### config.mk
export PLATFORM = asap7
export DESIGN_NAME = result_collect
export DESIGN_NICKNAME = d
export VERILOG_FILES = /design/src/rtl/result_collect.sv
export SDC_FILE = /design/constraint.sdc
export NUM_CORES = 1
export LEC_CHECK = 0
export ABC_CLOCK_PERIOD_IN_PS = 463
export CAP_MARGIN = 30
export CORE_AREA = 0.5 0.5 18.9 19.1
export CORNER = BC
export CTS_CLUSTER_SIZE = 24
export DETAILED_ROUTE_END_ITERATION = 7
export DIE_AREA = 0 0 19.4 19.6
export DONT_BUFFER_PORTS = 1
export PLACE_DENSITY = 0.86
export SLEW_MARGIN = 10
export SYNTH_ARGS = -nofsm -noshare
export SYNTH_HDL_FRONTEND = slang
export SYNTH_SLANG_ARGS = --single-unit
export TNS_END_PERCENT = 5
### constraint.sdc
# times in ps, capacitances in fF
create_clock -name clk -period 463 [get_ports clk]
set_input_delay 0 -clock clk [delete_from_list [all_inputs] [get_ports clk]]
set_output_delay 0 -clock clk [all_outputs]
set_load 2 [all_outputs]
### src/rtl/result_collect.sv
// Collects NUM_CLASS fixed-point scores into one packed frame and
// issues a single write strobe toward the result memory.
module result_collect #(
   parameter int NUM_CLASS  = 10,
   parameter int SCORE_W    = 16,
   parameter int FRAC_SHIFT = 8
) (
   input  logic                          clk,
   input  logic                          rst,
   input  logic                          start,
   input  logic                          abort,
   input  logic                          in_valid,
   input  logic [31:0]                   in_data,
   output logic                          in_ready,
   output logic [NUM_CLASS*SCORE_W-1:0]  write_result_data,
   output logic                          write_result_signal,
   output logic                          busy
);

   localparam int CW = (NUM_CLASS > 1) ? $clog2(NUM_CLASS) : 1;
   localparam int DW = NUM_CLASS * SCORE_W;
   localparam logic [CW-1:0] LAST = CW'(NUM_CLASS - 1);
   localparam logic signed [31:0] SMAX = (32'sd1 <<< (SCORE_W - 1)) - 32'sd1;
   localparam logic signed [31:0] SMIN = -(32'sd1 <<< (SCORE_W - 1));

   typedef enum logic [1:0] {
      IDLE    = 2'd0,
      COLLECT = 2'd1,
      WRITE   = 2'd2
   } state_t;

   state_t              state;
   state_t              state_nxt;
   logic [CW-1:0]       cnt;
   logic [DW-1:0]       pack;
   logic [DW-1:0]       pack_nxt;
   logic signed [31:0]  shifted;
   logic [SCORE_W-1:0]  score;
   logic                accept;
   logic                last;

   assign accept = in_valid & in_ready;
   assign last   = accept & (cnt == LAST);

   // Saturate the shifted accumulator into the signed score range
   always_comb begin
      shifted = $signed(in_data) >>> FRAC_SHIFT;
      if (shifted > SMAX)
         score = SMAX[SCORE_W-1:0];
      else if (shifted < SMIN)
         score = SMIN[SCORE_W-1:0];
      else
         score = shifted[SCORE_W-1:0];
   end

   always_comb begin
      pack_nxt = pack;
      pack_nxt[SCORE_W*cnt +: SCORE_W] = score;
   end

   always_ff @(posedge clk) begin
      if (rst)
         state <= IDLE;
      else
         state <= state_nxt;
   end

   always_comb begin
      state_nxt = state;
      case (state)
         IDLE:    if (start) state_nxt = COLLECT;
         COLLECT: begin
            if (abort)
               state_nxt = IDLE;
            else if (last)
               state_nxt = WRITE;
         end
         WRITE:   state_nxt = IDLE;
         default: state_nxt = IDLE;
      endcase
   end

   always_comb begin
      in_ready            = (state == COLLECT);
      write_result_signal = (state == WRITE);
      busy                = (state != IDLE);
   end

   always_ff @(posedge clk) begin
      if (rst) begin
         cnt               <= '0;
         pack              <= '0;
         write_result_data <= '0;
      end else begin
         case (state)
            IDLE: begin
               if (start) begin
                  cnt  <= '0;
                  pack <= '0;
               end
            end
            COLLECT: begin
               if (abort) begin
                  cnt  <= '0;
                  pack <= '0;
               end else if (accept) begin
                  pack <= pack_nxt;
                  if (last) begin
                     write_result_data <= pack_nxt;
                     cnt               <= '0;
                  end else begin
                     cnt <= cnt + CW'(1);
                  end
               end
            end
            default: ;
         endcase
      end
   end

endmodule

Word-level counts from Yosys, hierarchy flattened
Cells that the tools add are included.
{"block": "totals", "register_bits": 326, "latch_bits": 0, "mem_bits_rw": 0, "romBits": 0, "inputBits": 37, "output_inout_bits": 163, "wordCells": 41, "mem_count": 0}
{"block": "classes", "add_sub_neg": 2, "multipliers": 0, "div": 0, "magnitude_cmp": 2, "eq_ne": 6, "n_shift": 2, "mux": 16, "bitwise_logic": 3, "reduce_logical": 6}
{"op": "two-way mux 160 bit", "count": 3}
{"op": "one-hot mux 160 bit (2 select lines)", "count": 1}
{"op": "bitwise mux 160 bit", "count": 1}
{"op": "variable shift 16 x 34 -> 160 bit (first input constant)", "count": 1}
{"op": "variable part select 16 x 34 -> 160 bit", "count": 1}
{"op": "negation 8 -> 34 bit", "count": 1}
{"op": "two-way mux 16 bit", "count": 2}
{"op": "greater-than comparator 24 x 16 -> 1 bit (second input constant)", "count": 1}
{"op": "less-than comparator 24 x 16 -> 1 bit (second input constant)", "count": 1}
{"op": "two-way mux 4 bit", "count": 4}
{"op": "one-hot mux 4 bit (2 select lines)", "count": 1}
{"op": "two-way mux 2 bit", "count": 3}
{"op": "inequality test 3 x 2 -> 1 bit (second input constant)", "count": 2}
{"op": "adder 4 x 1 -> 4 bit (second input constant)", "count": 1}
{"op": "== test 4 bit (second input constant)", "count": 1}
{"op": "one-hot mux 2 bit (2 select lines)", "count": 1}
{"op": "AND reduction 4 bit", "count": 1}
{"op": "nonzero test 2 bit", "count": 2}
{"op": "AND reduction 3 bit", "count": 1}
{"op": "AND 1 bit", "count": 2}
{"op": "== test 2 x 1 -> 1 bit (second input constant)", "count": 1}
{"op": "== test 2 bit (second input constant)", "count": 1}
{"op": "logical NOT 2 bit", "count": 1}
{"op": "inequality test 2 bit (second input constant)", "count": 1}
{"op": "other kinds (2)", "count": 2}

Depth between registers and ports, before layout
Gate-level depths: netlist of the first run.
{"block": "logic_depth", "word_depth": 8, "ltp_mapped": 9, "mapped_depth_nobuf": 5}

Least setup slack after synthesis of the first run
OpenSTA, ideal clock, no wires.
{"block": "synth_path", "path_type": "register -> register", "start": "reg state[1]", "end": "reg pack[55]", "setup_ps": 14.9, "arrival_time_ps": 194.0, "required_time_ps": 448.1, "slack_ps": 254.0, "path_stages_with_launch": 10, "path_buffers": 4, "period_less_slack_ps": 209.0, "path_cell_list": "DFFHQNx1 INVx2 OR4x1 BUFx6f BUFx12f OR2x2 BUFx6f BUFx8 OAI22x1 AND2x4"}
{"block": "synth_via", "elab_chain_cells": 4, "elab_cells_between_ends": 8, "cone_classes": "eq/ne (3); mux (1); bitwise (1); reduce/logical (3)"}
{"element": "from (decl)", "line": "32", "text": "state_t state;"}
{"element": "from (signal assigned)", "line": "65", "text": "state <= state_nxt;"}
{"element": "== test 2 x 1 -> 1 bit", "line": "84, 95"}
{"element": "AND 1 bit", "line": "42", "text": "assign accept = in_valid & in_ready;"}
{"element": "inequality test 3 x 2 -> 1 bit (no source line)"}
{"element": "AND reduction 3 bit (no source line)"}
{"element": "to (signal assigned)", "line": "107", "text": "pack <= pack_nxt;"}
{"element": "to (decl)", "line": "35", "text": "logic [DW-1:0] pack;"}
Several ways; a longest one is shown, not always the timed one.
A chain may end at the register's enable or synchronous reset.

Worst setup path after layout of the first run
{"block": "layout_path", "start": "reg state[1]", "end": "reg write_result_data[31]"}
{"block": "layout_via", "elab_chain_cells": 4}
{"element": "== test 2 x 1 -> 1 bit *", "line": "84, 95"}
{"element": "AND 1 bit", "line": "42"}
{"element": "AND 1 bit", "line": "43", "text": "assign last = accept & (cnt == LAST);"}
{"element": "AND reduction 4 bit (no source line) *"}
{"element": "to (signal assigned)", "line": "109", "text": "write_result_data <= pack_nxt;"}
{"element": "to (decl)", "line": "15", "text": "output logic [NUM_CLASS*SCORE_W-1:0] write_result_data,"}
Mark *: on every way between the ends. The rest lies on a longest branch, timed or not.

==> flow_summary_export.csv, run 1 <==
group,metric,value,unit
status,status,"completed",
clock_network,cts_made_buffers,36,
setup_path,crit_path_end_kind,"flip-flop",
clock_network,cts.sinks,310,
synth,ys_ff_latch,310,
power_and_ir_drop,leakage,130.5,nW
detailed_routing,wl,4026,um
global_routing,first_global_vias,11813,
clock_network,clockBufferDepth,3,
setup_path,start_kind,"flip-flop",
timing,slew_headroom,0.4426,
setup_path,critPathLaunch,"state[1]$_SDFFE_PP0P_",
clock_network,path_clk_slew,12,ps
power_and_ir_drop,vdd_ir_drop_max,0.002247,V
hold_path,hold_class,"in -> reg",
die,dieArea,380.2,um2
die,rows,68,
timing,fin_crit,331.2,ps
synth,synthArstFlopShare,0,
finish,syn_to_final_growth,5.138,%
detailed_routing,via_per_inst,8.180,
detailed_routing,wl_m2,1456,um
synth,yosysWarningCount,1,
placement,gp_congestion,0.5402,
setup_path,timing.rr.start,"state[1]$_SDFFE_PP0P_",
synth,yosysMostFrequentCell,"DFFHQNx1",
global_routing,grt_pass1_wl,6239,um
synth,synth_common_cells,"310 x DFFHQNx1, 170 x INVx1, 146 x OA21x2",
synth,syn_inst,1351,
die,die_w,19.40,um
finish,layout.nets,1435,
clock_network,clk_latency,71,ps
hold_path,hold_start,"rst",
synth,synth_top_cell_by_area,"DFFHQNx1",
detailed_routing,ant_nets,0,
finish,finalNonFillerCells,1555,
synth,synth_top_area_frac,0.4500,
timing,final_hold_viol_count,0,
detailed_routing,wl_m3,1974,um
detailed_routing,wl_per_cell,2.589,um
timing,skew,4.482,ps
run,cap_violations,0,
setup_path,worstPathRequired,518,ps
clock_network,cts_tree,"done",
global_routing,grt_overflow,0,
clock_network,h-tree-depth,2,
synth,syn_area,200.9,um2
synth,synth_comb_area_leader,"compound AO/OA/AOI/OAI gates",
synth,synthSimpleGateAreaFrac,0.1106,
synth,seq_area_frac_synth,0.4500,
synth,yosysUniqueCellTypes,36,
detailed_routing,drc,0,
global_routing,grt_max_degree,131,
synth,ys.flop_type,"DFFHQNx1",
die,core_area,337.1,um2
timing,fmax,3019,MHz
detailed_routing,m4_length,488,um
timing,setup_viol,0,
synth,synth_compound_area_frac,0.3314,
die,ioPinCount,200,
setup_path,worst_path_max_delay_cell,"NOR2x2",
setup_path,criticalPathCategory,"reg -> reg",
clock_network,cts_root_buf,"BUFx4",
global_routing,grt_usage,0.1258,
synth,avgSynthCellArea,0.1487,um2
die,start_util,0.5960,
synth,synth_area_leaders,"DFFHQNx1 45%, AOI211x1 9.8%, OA21x2 7.4%",
synth,synth_nets,1388,
setup_path,path_cells,"INVx2 -> OR4x1 -> BUFx2 -> BUFx3 -> NOR2x2 -> BUFx6f -> OA211x2 -> AOI211x1",
synth,synthAdderAreaFrac,0,
placement,place_inst,1365,
finish,n_antenna_cell,0,
detailed_routing,first_pass_iters,4,
setup_path,critPathMaxFanout,66,
timing,rsz0062_at_grt,"false",
detailed_routing,via_count,12720,
timing,finalCritPeriodShare,0.7153,
timing,slew_violations,0,
setup_path,cp_data_arrival_time,386,ps
timing,tns,0,ps
synth,synth_xor_area_frac,0.001597,
finish,nFillCells,1534,
placement,hpwl,2499,um
placement,port_buffers,0,
detailed_routing,drt-initial-drc-count,389,
power_and_ir_drop,p_per_area,9071,nW/um2
die,die_y,19.60,um
finish,drive_gt1_frac,0.3735,
setup_path,slowest_delay,54,ps
timing,tightest_slew,178.4,ps
## sequential cells by signal (all words and copies together), names as in the netlist
signal,count
state,2
pack,144
write_result_data,160
cnt,4
## cells by family after synthesis
family	after synthesis
AOI/OAI and AO/OA	508
DFF	310
buffers and inverters	305
and+or+nand+nor	226
xor gates and xnor gates	2
## power by group
part,switching [mW],internal [mW]
clock,0.354,0.434
sequential,0.00196,1.01
combinational,0.0815,0.0320
total,0.437,1.48
## layout by cell type (no fill, tap or decap), types with 2 or more instances in the layout
| master | netlist | routed |
|---|---|---|
| AND3x1 | 4 | 4 |
| INVx2 | 2 | 3 |
| AO32x1 | 15 | 15 |
| AND2x2 | 57 | 57 |
| XNOR2x2 | 2 | 2 |
| NAND2x1 | 9 | 9 |
| BUFx8 | 1 | 33 |
| BUFx16f | 0 | 3 |
| INVx3 | 0 | 2 |
| BUFx3 | 21 | 4 |
| BUFx4 | 0 | 5 |
| DFFHQNx1 | 310 | 310 |
| NOR2x1 | 36 | 36 |
| AND4x2 | 3 | 3 |
| BUFx4f | 10 | 7 |
| AOI22x1 | 15 | 15 |
| OAI22x1 | 99 | 99 |
| AOI21x1 | 18 | 18 |
| BUFx6f | 29 | 3 |
| OR4x1 | 6 | 6 |
| AO21x1 | 16 | 16 |
| OA21x2 | 146 | 146 |
| INVx1 | 170 | 169 |
| OR3x1 | 38 | 38 |
| BUFx2 | 65 | 139 |
| AOI211x1 | 113 | 113 |
| OR5x1 | 2 | 2 |
| OAI21x1 | 30 | 30 |
| BUFx12 | 0 | 2 |
| AND2x4 | 31 | 31 |
| OA211x2 | 56 | 56 |
| OR2x2 | 27 | 27 |
| AND4x1 | 8 | 8 |
## routing by layer
| layer | global-route usage | share of wire | vias to the layer above |
|---|---|---|---|
| M6 | 0 | 0 | 0 |
| M7 | 0 | 0 | - |
| M5 | 0.02090 | 0.027 | 0 |
| M1 | - | - | 4766 |
| M2 | 0.2887 | 0.36 | 6936 |
| M4 | 0.04506 | 0.12 | 156 |
| M3 | 0.2574 | 0.49 | 862 |
## per-stage QoR
step	instance area (um2)	hold slack, ps	power (mW)	utilization	setup WS [ps]
after detailed placement	192.7	5.067	1.123	0.5718	172.9
after global placement	191.9	8.348	1.122	0.5694	169.7
after CTS	210.5	0.2072	1.914	0.6245	165.4
after global routing	211.2	0.2567	1.950	0.6266	127.4
final	211.2	0.1335	1.916	0.6266	131.8
after floorplan	200.9	11.08	1.145	-	254.0
## repair_timing
| item | in CTS | in global routing |
|---|---|---|
| setup buffers | 0 | 0 |
| endpoints found under the hold margin | 279 | 12 |
| hold buffers | 128 | 1 |
## worst paths after layout
check | to | slack [ps] | cells after the start
worst max register to register | write_result_data[31]$_SDFFE_PP0P_ | 132 | 8
worst min register to register | pack[116]$_SDFFE_PP0P_ | 35 | 1
worst min-delay path | write_result_data[70]$_SDFFE_PP0P_ | 0.1 | 6
worst max-delay path | write_result_data[31]$_SDFFE_PP0P_ | 132 | 8
## area by class of cell
type / count / area [um2] / share of cell area
clock buffers: 57 / 8.194 / 0.03879
clock inverters: 2 / 0.1458 / 0.0006903
inverters: 173 / 7.684 / 0.03638
multi-input cells: 736 / 89.11 / 0.4219
flip-flops and latches: 310 / 90.40 / 0.4280
well taps: 136 / 3.966 / 0.01878
repair buffers: 141 / 11.72 / 0.05550
## worst max-delay path: cells and delay by family, from the launching register on
| family | cells | cell delay [ps] |
|---|---|---|
| buf+inv | 4 | 100 |
| flops | 1 | 49 |
| simple gates | 2 | 66 |
| compound gates | 2 | 64 |
(Power assumes the default switching activity.)
==> run 2: changes to the inputs <==
--- a/config.mk
+++ b/config.mk
@@ -5,7 +5,7 @@
 export SDC_FILE = /design/constraint.sdc
 export NUM_CORES = 1
 export LEC_CHECK = 0
-export ABC_CLOCK_PERIOD_IN_PS = 463
+export ABC_CLOCK_PERIOD_IN_PS = 320
 export CAP_MARGIN = 30
 export CORE_AREA = 0.5 0.5 18.9 19.1
 export CORNER = BC
==> constraint.sdc (replaced) <==
# times in ps, capacitances in fF
create_clock -name clk -period 320 [get_ports clk]
set_input_delay 0 -clock clk [delete_from_list [all_inputs] [get_ports clk]]
set_output_delay 0 -clock clk [all_outputs]
set_load 2 [all_outputs]
==> flow_summary_export.csv, run 2 (synthesis results as in run 1) <==
group,metric,value,unit
detailed_routing,via_count,12658,
setup_path,worst_path_max_delay_cell,"DFFHQNx1",
hold_path,hold_class,"in -> reg",
clock_network,cts_tree,"done",
die,start_util,0.5960,
setup_path,slowest_delay,50,ps
global_routing,grt_usage,0.1256,
die,ioPinCount,200,
timing,slew_violations,15,
finish,final_common_cell,"DFFHQNx1",
power_and_ir_drop,leakage,130.5,nW
detailed_routing,wl_per_cell,2.589,um
clock_network,h-tree-depth,2,
detailed_routing,wl_m2,1502,um
timing,fmax,3458,MHz
detailed_routing,via_per_inst,8.145,
global_routing,first_global_vias,11498,
timing,finalCritPeriodShare,0.9037,
timing,final_hold_viol_count,2,
global_routing,grt_pass1_wl,6219,um
global_routing,grt_max_degree,114,
global_routing,grtUsagem3,0.2462,
clock_network,cts.sinks,310,
placement,hpwl,2544,um
finish,final_cell_mix,"310 x DFFHQNx1, 169 x INVx1, 146 x OA21x2, 134 x BUFx2, 113 x AOI211x1",
status,status,"finished, violations left",
placement,gp_congestion,0.5450,
clock_network,clk_latency,70,ps
die,die_w,19.40,um
timing,finalWorstSetupSlack,30.81,ps
global_routing,grt_overflow,0,
status,violations,"negative hold slack, max-slew violations",
setup_path,crit_path_end_kind,"flip-flop",
die,dieArea,380.2,um2
timing,fin_crit,289.2,ps
clock_network,clockBufferDepth,3,
die,die_y,19.60,um
detailed_routing,ant_nets,0,
timing,hold_slack,-4.152,ps
finish,drive_gt1_frac,0.3731,
finish,syn_to_final_growth,4.949,%
setup_path,start_kind,"flip-flop",
placement,port_buffers,0,
finish,top_regs,"write_result_data: 160 flops, pack: 144 flops, cnt: 4 flops",
setup_path,worstPathRequired,380,ps
detailed_routing,wl,4024,um
setup_path,crit_top_cell,"BUFx2",
die,rows,68,
run,cap_violations,0,
finish,n_antenna_cell,0,
setup_path,path_cells,"INVx2 -> OR4x1 -> BUFx2 -> BUFx3 -> OR2x6 -> BUFx6f -> AOI211x1 -> BUFx2",
clock_network,cts_root_buf,"BUFx4",
timing,slew_headroom,-0.01988,
detailed_routing,drt-initial-drc-count,305,
finish,largest_reg_flops,160,
power_and_ir_drop,vdd_ir_drop_max,0.003816,V
detailed_routing,wl_m3,1913,um
clock_network,path_clk_slew,12,ps
timing,skew,5.308,ps
power_and_ir_drop,p_per_area,12970,nW/um2
timing,rsz0062_at_grt,"false",
timing,tightest_slew,326.4,ps
timing,setup_viol,0,
timing,tns,0,ps
setup_path,criticalPathCategory,"reg -> reg",
global_routing,gr-usage-m4,0.03948,
clock_network,cts_made_buffers,36,
global_routing,grt_use_m2,0.3039,
setup_path,critPathMaxFanout,64,
die,core_area,337.1,um2
detailed_routing,drc,0,
finish,nFillCells,1493,
global_routing,top_usage_layer,"M2",
finish,regMostFlops,"write_result_data",
setup_path,cp_data_arrival_time,349,ps
finish,layout.nets,1437,
detailed_routing,m4_length,481,um
detailed_routing,first_pass_iters,4,
placement,place_ws,66.01,ps
==> run 2: changes by cell type in the layout (fill, tap and decap cells not counted), sizes merged <==
cell | before | now
INV | 175 | 174
==> run 2: metal layers <==
| metal | part of all wire | vias to the layer above |
|---|---|---|
| M6 | 0 | 0 |
| M7 | 0 | - |
| M1 | - | 4767 |
| M5 | 0.031 | 0 |
| M2 | 0.37 | 6764 |
| M4 | 0.12 | 165 |
| M3 | 0.48 | 962 |
==> run 2: through the flow <==
step	std cells	total power, mW	area (um2)	util	hold slack, ps
finish	1554	2.734	210.8	0.6255	-4.152
global route	1554	2.787	210.8	0.6255	0.6542
CTS	1554	2.737	210.8	0.6255	0.6592
detailed placement	1376	1.625	193.9	0.5751	3.214
global placement	1376	1.624	193.9	0.5751	6.601
floorplan	1351	1.657	200.9	-	11.08
==> run 2: area by class of cell <==
type,instances,area (um2),area share
inverter,173,7.684,0.03644
clock inverter,1,0.1021,0.0004841
clock buffer,55,7.873,0.03734
sequential,310,90.40,0.4287
multi-input combinational,736,89.11,0.4227
tap,136,3.966,0.01881
timing repair buffer,143,11.71,0.05553
==> run 2: repair_timing <==
| item | 4_1_cts | 5_1_grt |
|---|---|---|
| setup buffers | 0 | 0 |
| hold buffers | 122 | 0 |
| endpoints found under the hold margin | 297 | 0 |
==> run 2: power by group <==
| part | total, mW | internal [mW] | switching [mW] |
|---|---|---|---|
| clock network | 1.10 | 0.604 | 0.500 |
| logic | 0.161 | 0.0438 | 0.117 |
| registers | 1.47 | 1.47 | 0.00291 |
==> run 2: final timing paths <==
| path | startpoint | end | slack, ps | depth (start not counted) |
|---|---|---|---|---|
| setup reg to reg | state[1]$_SDFFE_PP0P_ | write_result_data[71]$_SDFFE_PP0P_ | 31 | 8 |
| hold / removal | rst | write_result_data[73]$_SDFFE_PP0P_ | -4 | 4 |
| hold reg to reg | pack[125]$_SDFFE_PP0P_ | pack[125]$_SDFFE_PP0P_ | 36 | 1 |
| setup / recovery | state[1]$_SDFFE_PP0P_ | write_result_data[71]$_SDFFE_PP0P_ | 31 | 8 |
==> run 2: critical path, delay by kind of cell (launching register included) <==
| kind | cells | cell delay (ps) |
|---|---|---|
| buf+inv | 5 | 112 |
| compound gates | 1 | 13 |
| simple gates | 2 | 74 |
| flops | 1 | 50 |
==> run 3: changes to the inputs <==
--- a/config.mk
+++ b/config.mk
@@ -7,13 +7,13 @@
 export LEC_CHECK = 0
 export ABC_CLOCK_PERIOD_IN_PS = 320
 export CAP_MARGIN = 30
-export CORE_AREA = 0.5 0.5 18.9 19.1
+export CORE_AREA = 0.5 0.5 18.5 18.7
 export CORNER = BC
 export CTS_CLUSTER_SIZE = 24
 export DETAILED_ROUTE_END_ITERATION = 7
-export DIE_AREA = 0 0 19.4 19.6
+export DIE_AREA = 0 0 19 19.2
 export DONT_BUFFER_PORTS = 1
-export PLACE_DENSITY = 0.86
+export PLACE_DENSITY = 0.89
 export SLEW_MARGIN = 10
 export SYNTH_ARGS = -nofsm -noshare
 export SYNTH_HDL_FRONTEND = slang
==> flow_summary_export.csv, run 3 (synthesis results as in run 1) <==
group,metric,value,unit
setup_path,critPathMaxFanout,71,
timing,tightest_slew,264.8,ps
setup_path,r2r-end,"write_result_data[79]$_SDFFE_PP0P_",
clock_network,cts_tree,"done",
clock_network,cts.sinks,310,
die,ioPinCount,200,
power_and_ir_drop,leakage,129.3,nW
finish,largest_reg_flops,160,
power_and_ir_drop,vdd_ir_drop_max,0.003516,V
global_routing,first_global_vias,11459,
detailed_routing,drc,0,
power_and_ir_drop,p_per_area,13240,nW/um2
placement,gp_congestion,0.5444,
placement,port_buffers,0,
finish,final_cell_mix,"310 x DFFHQNx1, 169 x INVx1, 146 x OA21x2, 124 x BUFx2, 113 x AOI211x1",
timing,finalWorstSetupSlack,21.63,ps
setup_path,cp_data_arrival_time,353,ps
timing,rsz0062_at_grt,"false",
finish,n_antenna_cell,0,
setup_path,worstPathRequired,374,ps
global_routing,grt_max_degree,126,
timing,slew_violations,0,
die,die_w,19,um
die,dieArea,364.8,um2
timing,hold_slack,3.111,ps
timing,skew,4.225,ps
timing,final_hold_viol_count,0,
hold_path,hold_depth,6,
setup_path,critical_path.endpoint,"write_result_data[79]$_SDFFE_PP0P_",
timing,fmax,3352,MHz
placement,place_inst,1371,
power_and_ir_drop,power,2.780,mW
timing,finalCritPeriodShare,0.9324,
die,die_y,19.20,um
detailed_routing,via_per_inst,8.218,
setup_path,ff2ff_path_depth,6,
setup_path,crit_path_end_kind,"flip-flop",
detailed_routing,wl,3902,um
setup_path,critPathLaunch,"state[1]$_SDFFE_PP0P_",
clock_network,cts_root_buf,"BUFx4",
setup_path,criticalPathCategory,"reg -> reg",
setup_path,start_kind,"flip-flop",
clock_network,h-tree-depth,2,
global_routing,grt_usage,0.1273,
die,rows,67,
finish,syn_to_final_growth,4.478,%
timing,tns,0,ps
placement,hpwl,2463,um
run,cap_violations,0,
die,core_area,324.3,um2
detailed_routing,wl_per_cell,2.529,um
clock_network,path_clk_slew,12,ps
status,status,"completed",
timing,slew_headroom,0.1724,
detailed_routing,first_pass_iters,3,
setup_path,timing.rr.start,"state[1]$_SDFFE_PP0P_",
finish,finalNonFillerCells,1543,
timing,setup_viol,0,
finish,drive_gt1_frac,0.3691,
finish,final_common_cell,"DFFHQNx1",
detailed_routing,drt-initial-drc-count,280,
clock_network,clk_latency,71,ps
clock_network,cts_made_buffers,36,
placement,place_ws,66.11,ps
global_routing,grt_pass1_wl,6032,um
global_routing,grt_overflow,0,
timing,fin_crit,298.4,ps
die,start_util,0.6194,
finish,layout.nets,1426,
finish,regMostFlops,"write_result_data",
clock_network,clockBufferDepth,3,
hold_path,hold_class,"in -> reg",
setup_path,reg2reg_slack,22,ps
clock_network,postCtsSetupBuffers,0,
detailed_routing,via_count,12680,
detailed_routing,ant_nets,0,
finish,top_regs,"write_result_data: 160 flops, pack: 144 flops, cnt: 4 flops",
[run 3: cell types whose count changed in the layout (fill, tap and decap cells not counted), moves of 2 or more]
cell | previous run | this run
BUFx12 | 2 | 4
BUFx2 | 134 | 124
BUFx24 | 2 | 0
BUFx3 | 16 | 12
BUFx6f | 3 | 6
INVx3 | 0 | 2
[run 3: routing by layer]
metal | track usage | wire (um) | part of all wire | up-vias
M1 | - | - | - | 4747
M2 | 0.3106 | 1449 | 0.37 | 6829
M3 | 0.2444 | 1795 | 0.46 | 935
M4 | 0.04049 | 504 | 0.13 | 169
M5 | 0.02875 | 153 | 0.039 | 0
M6 | 0 | 0 | 0 | 0
M7 | 0 | 0 | 0 | -
[run 3: cell type report]
| class | instances | area (um2) |
|---|---|---|
| tap | 134 | 3.907 |
| multi-input combinational | 736 | 89.11 |
| inverter | 173 | 7.684 |
| sequential | 310 | 90.40 |
| timing repair buffer | 132 | 10.34 |
| clock buffer | 56 | 8.311 |
| clock inverter | 2 | 0.1458 |
| fill | 1464 | 114.4 |
[run 3: what timing repair did]
item,CTS,global route
endpoints found under the setup margin,0,0
hold buffers,114,0
hold endpoints to repair,279,0
[run 3: worst max-delay path: stages (launching register included)]
cell,delay [ps]
DFFHQNx1,48
INVx2,14
OR4x1,37
NOR2x2,38
BUFx6f,30
OA211x2,59
AOI211x1,12
[run 3: per-stage QoR]
step / area (um2) / util
2_1_floorplan: 200.9 / -
3_3_place_gp: 193.0 / 0.5952
3_5_place_dp: 193.0 / 0.5952
4_1_cts: 209.9 / 0.6472
5_1_grt: 209.9 / 0.6472
6_report: 209.9 / 0.6472
[run 3: how the worst min path moves through the flow]
stage / startpoint / endpoint / slack [ps]
2_1_floorplan: start / state[1]$_SDFFE_PP0P_ / 11
3_3_place_gp: rst / write_result_data[71]$_SDFFE_PP0P_ / 7
3_5_place_dp: rst / write_result_data[72]$_SDFFE_PP0P_ / 5
4_1_cts: in_data[14] / pack[86]$_SDFFE_PP0P_ / 0.04
5_1_grt: in_data[12] / pack[116]$_SDFFE_PP0P_ / 0.7
6_report: in_data[12] / pack[84]$_SDFFE_PP0P_ / 3
[run 3: report_power, final]
part	leakage [nW]	internal (mW)	switching (mW)
Clock	7.09	0.647	0.507
Sequential	51.2	1.47	0.00276
Combinational	71.1	0.0417	0.116
Total	129	2.15	0.626
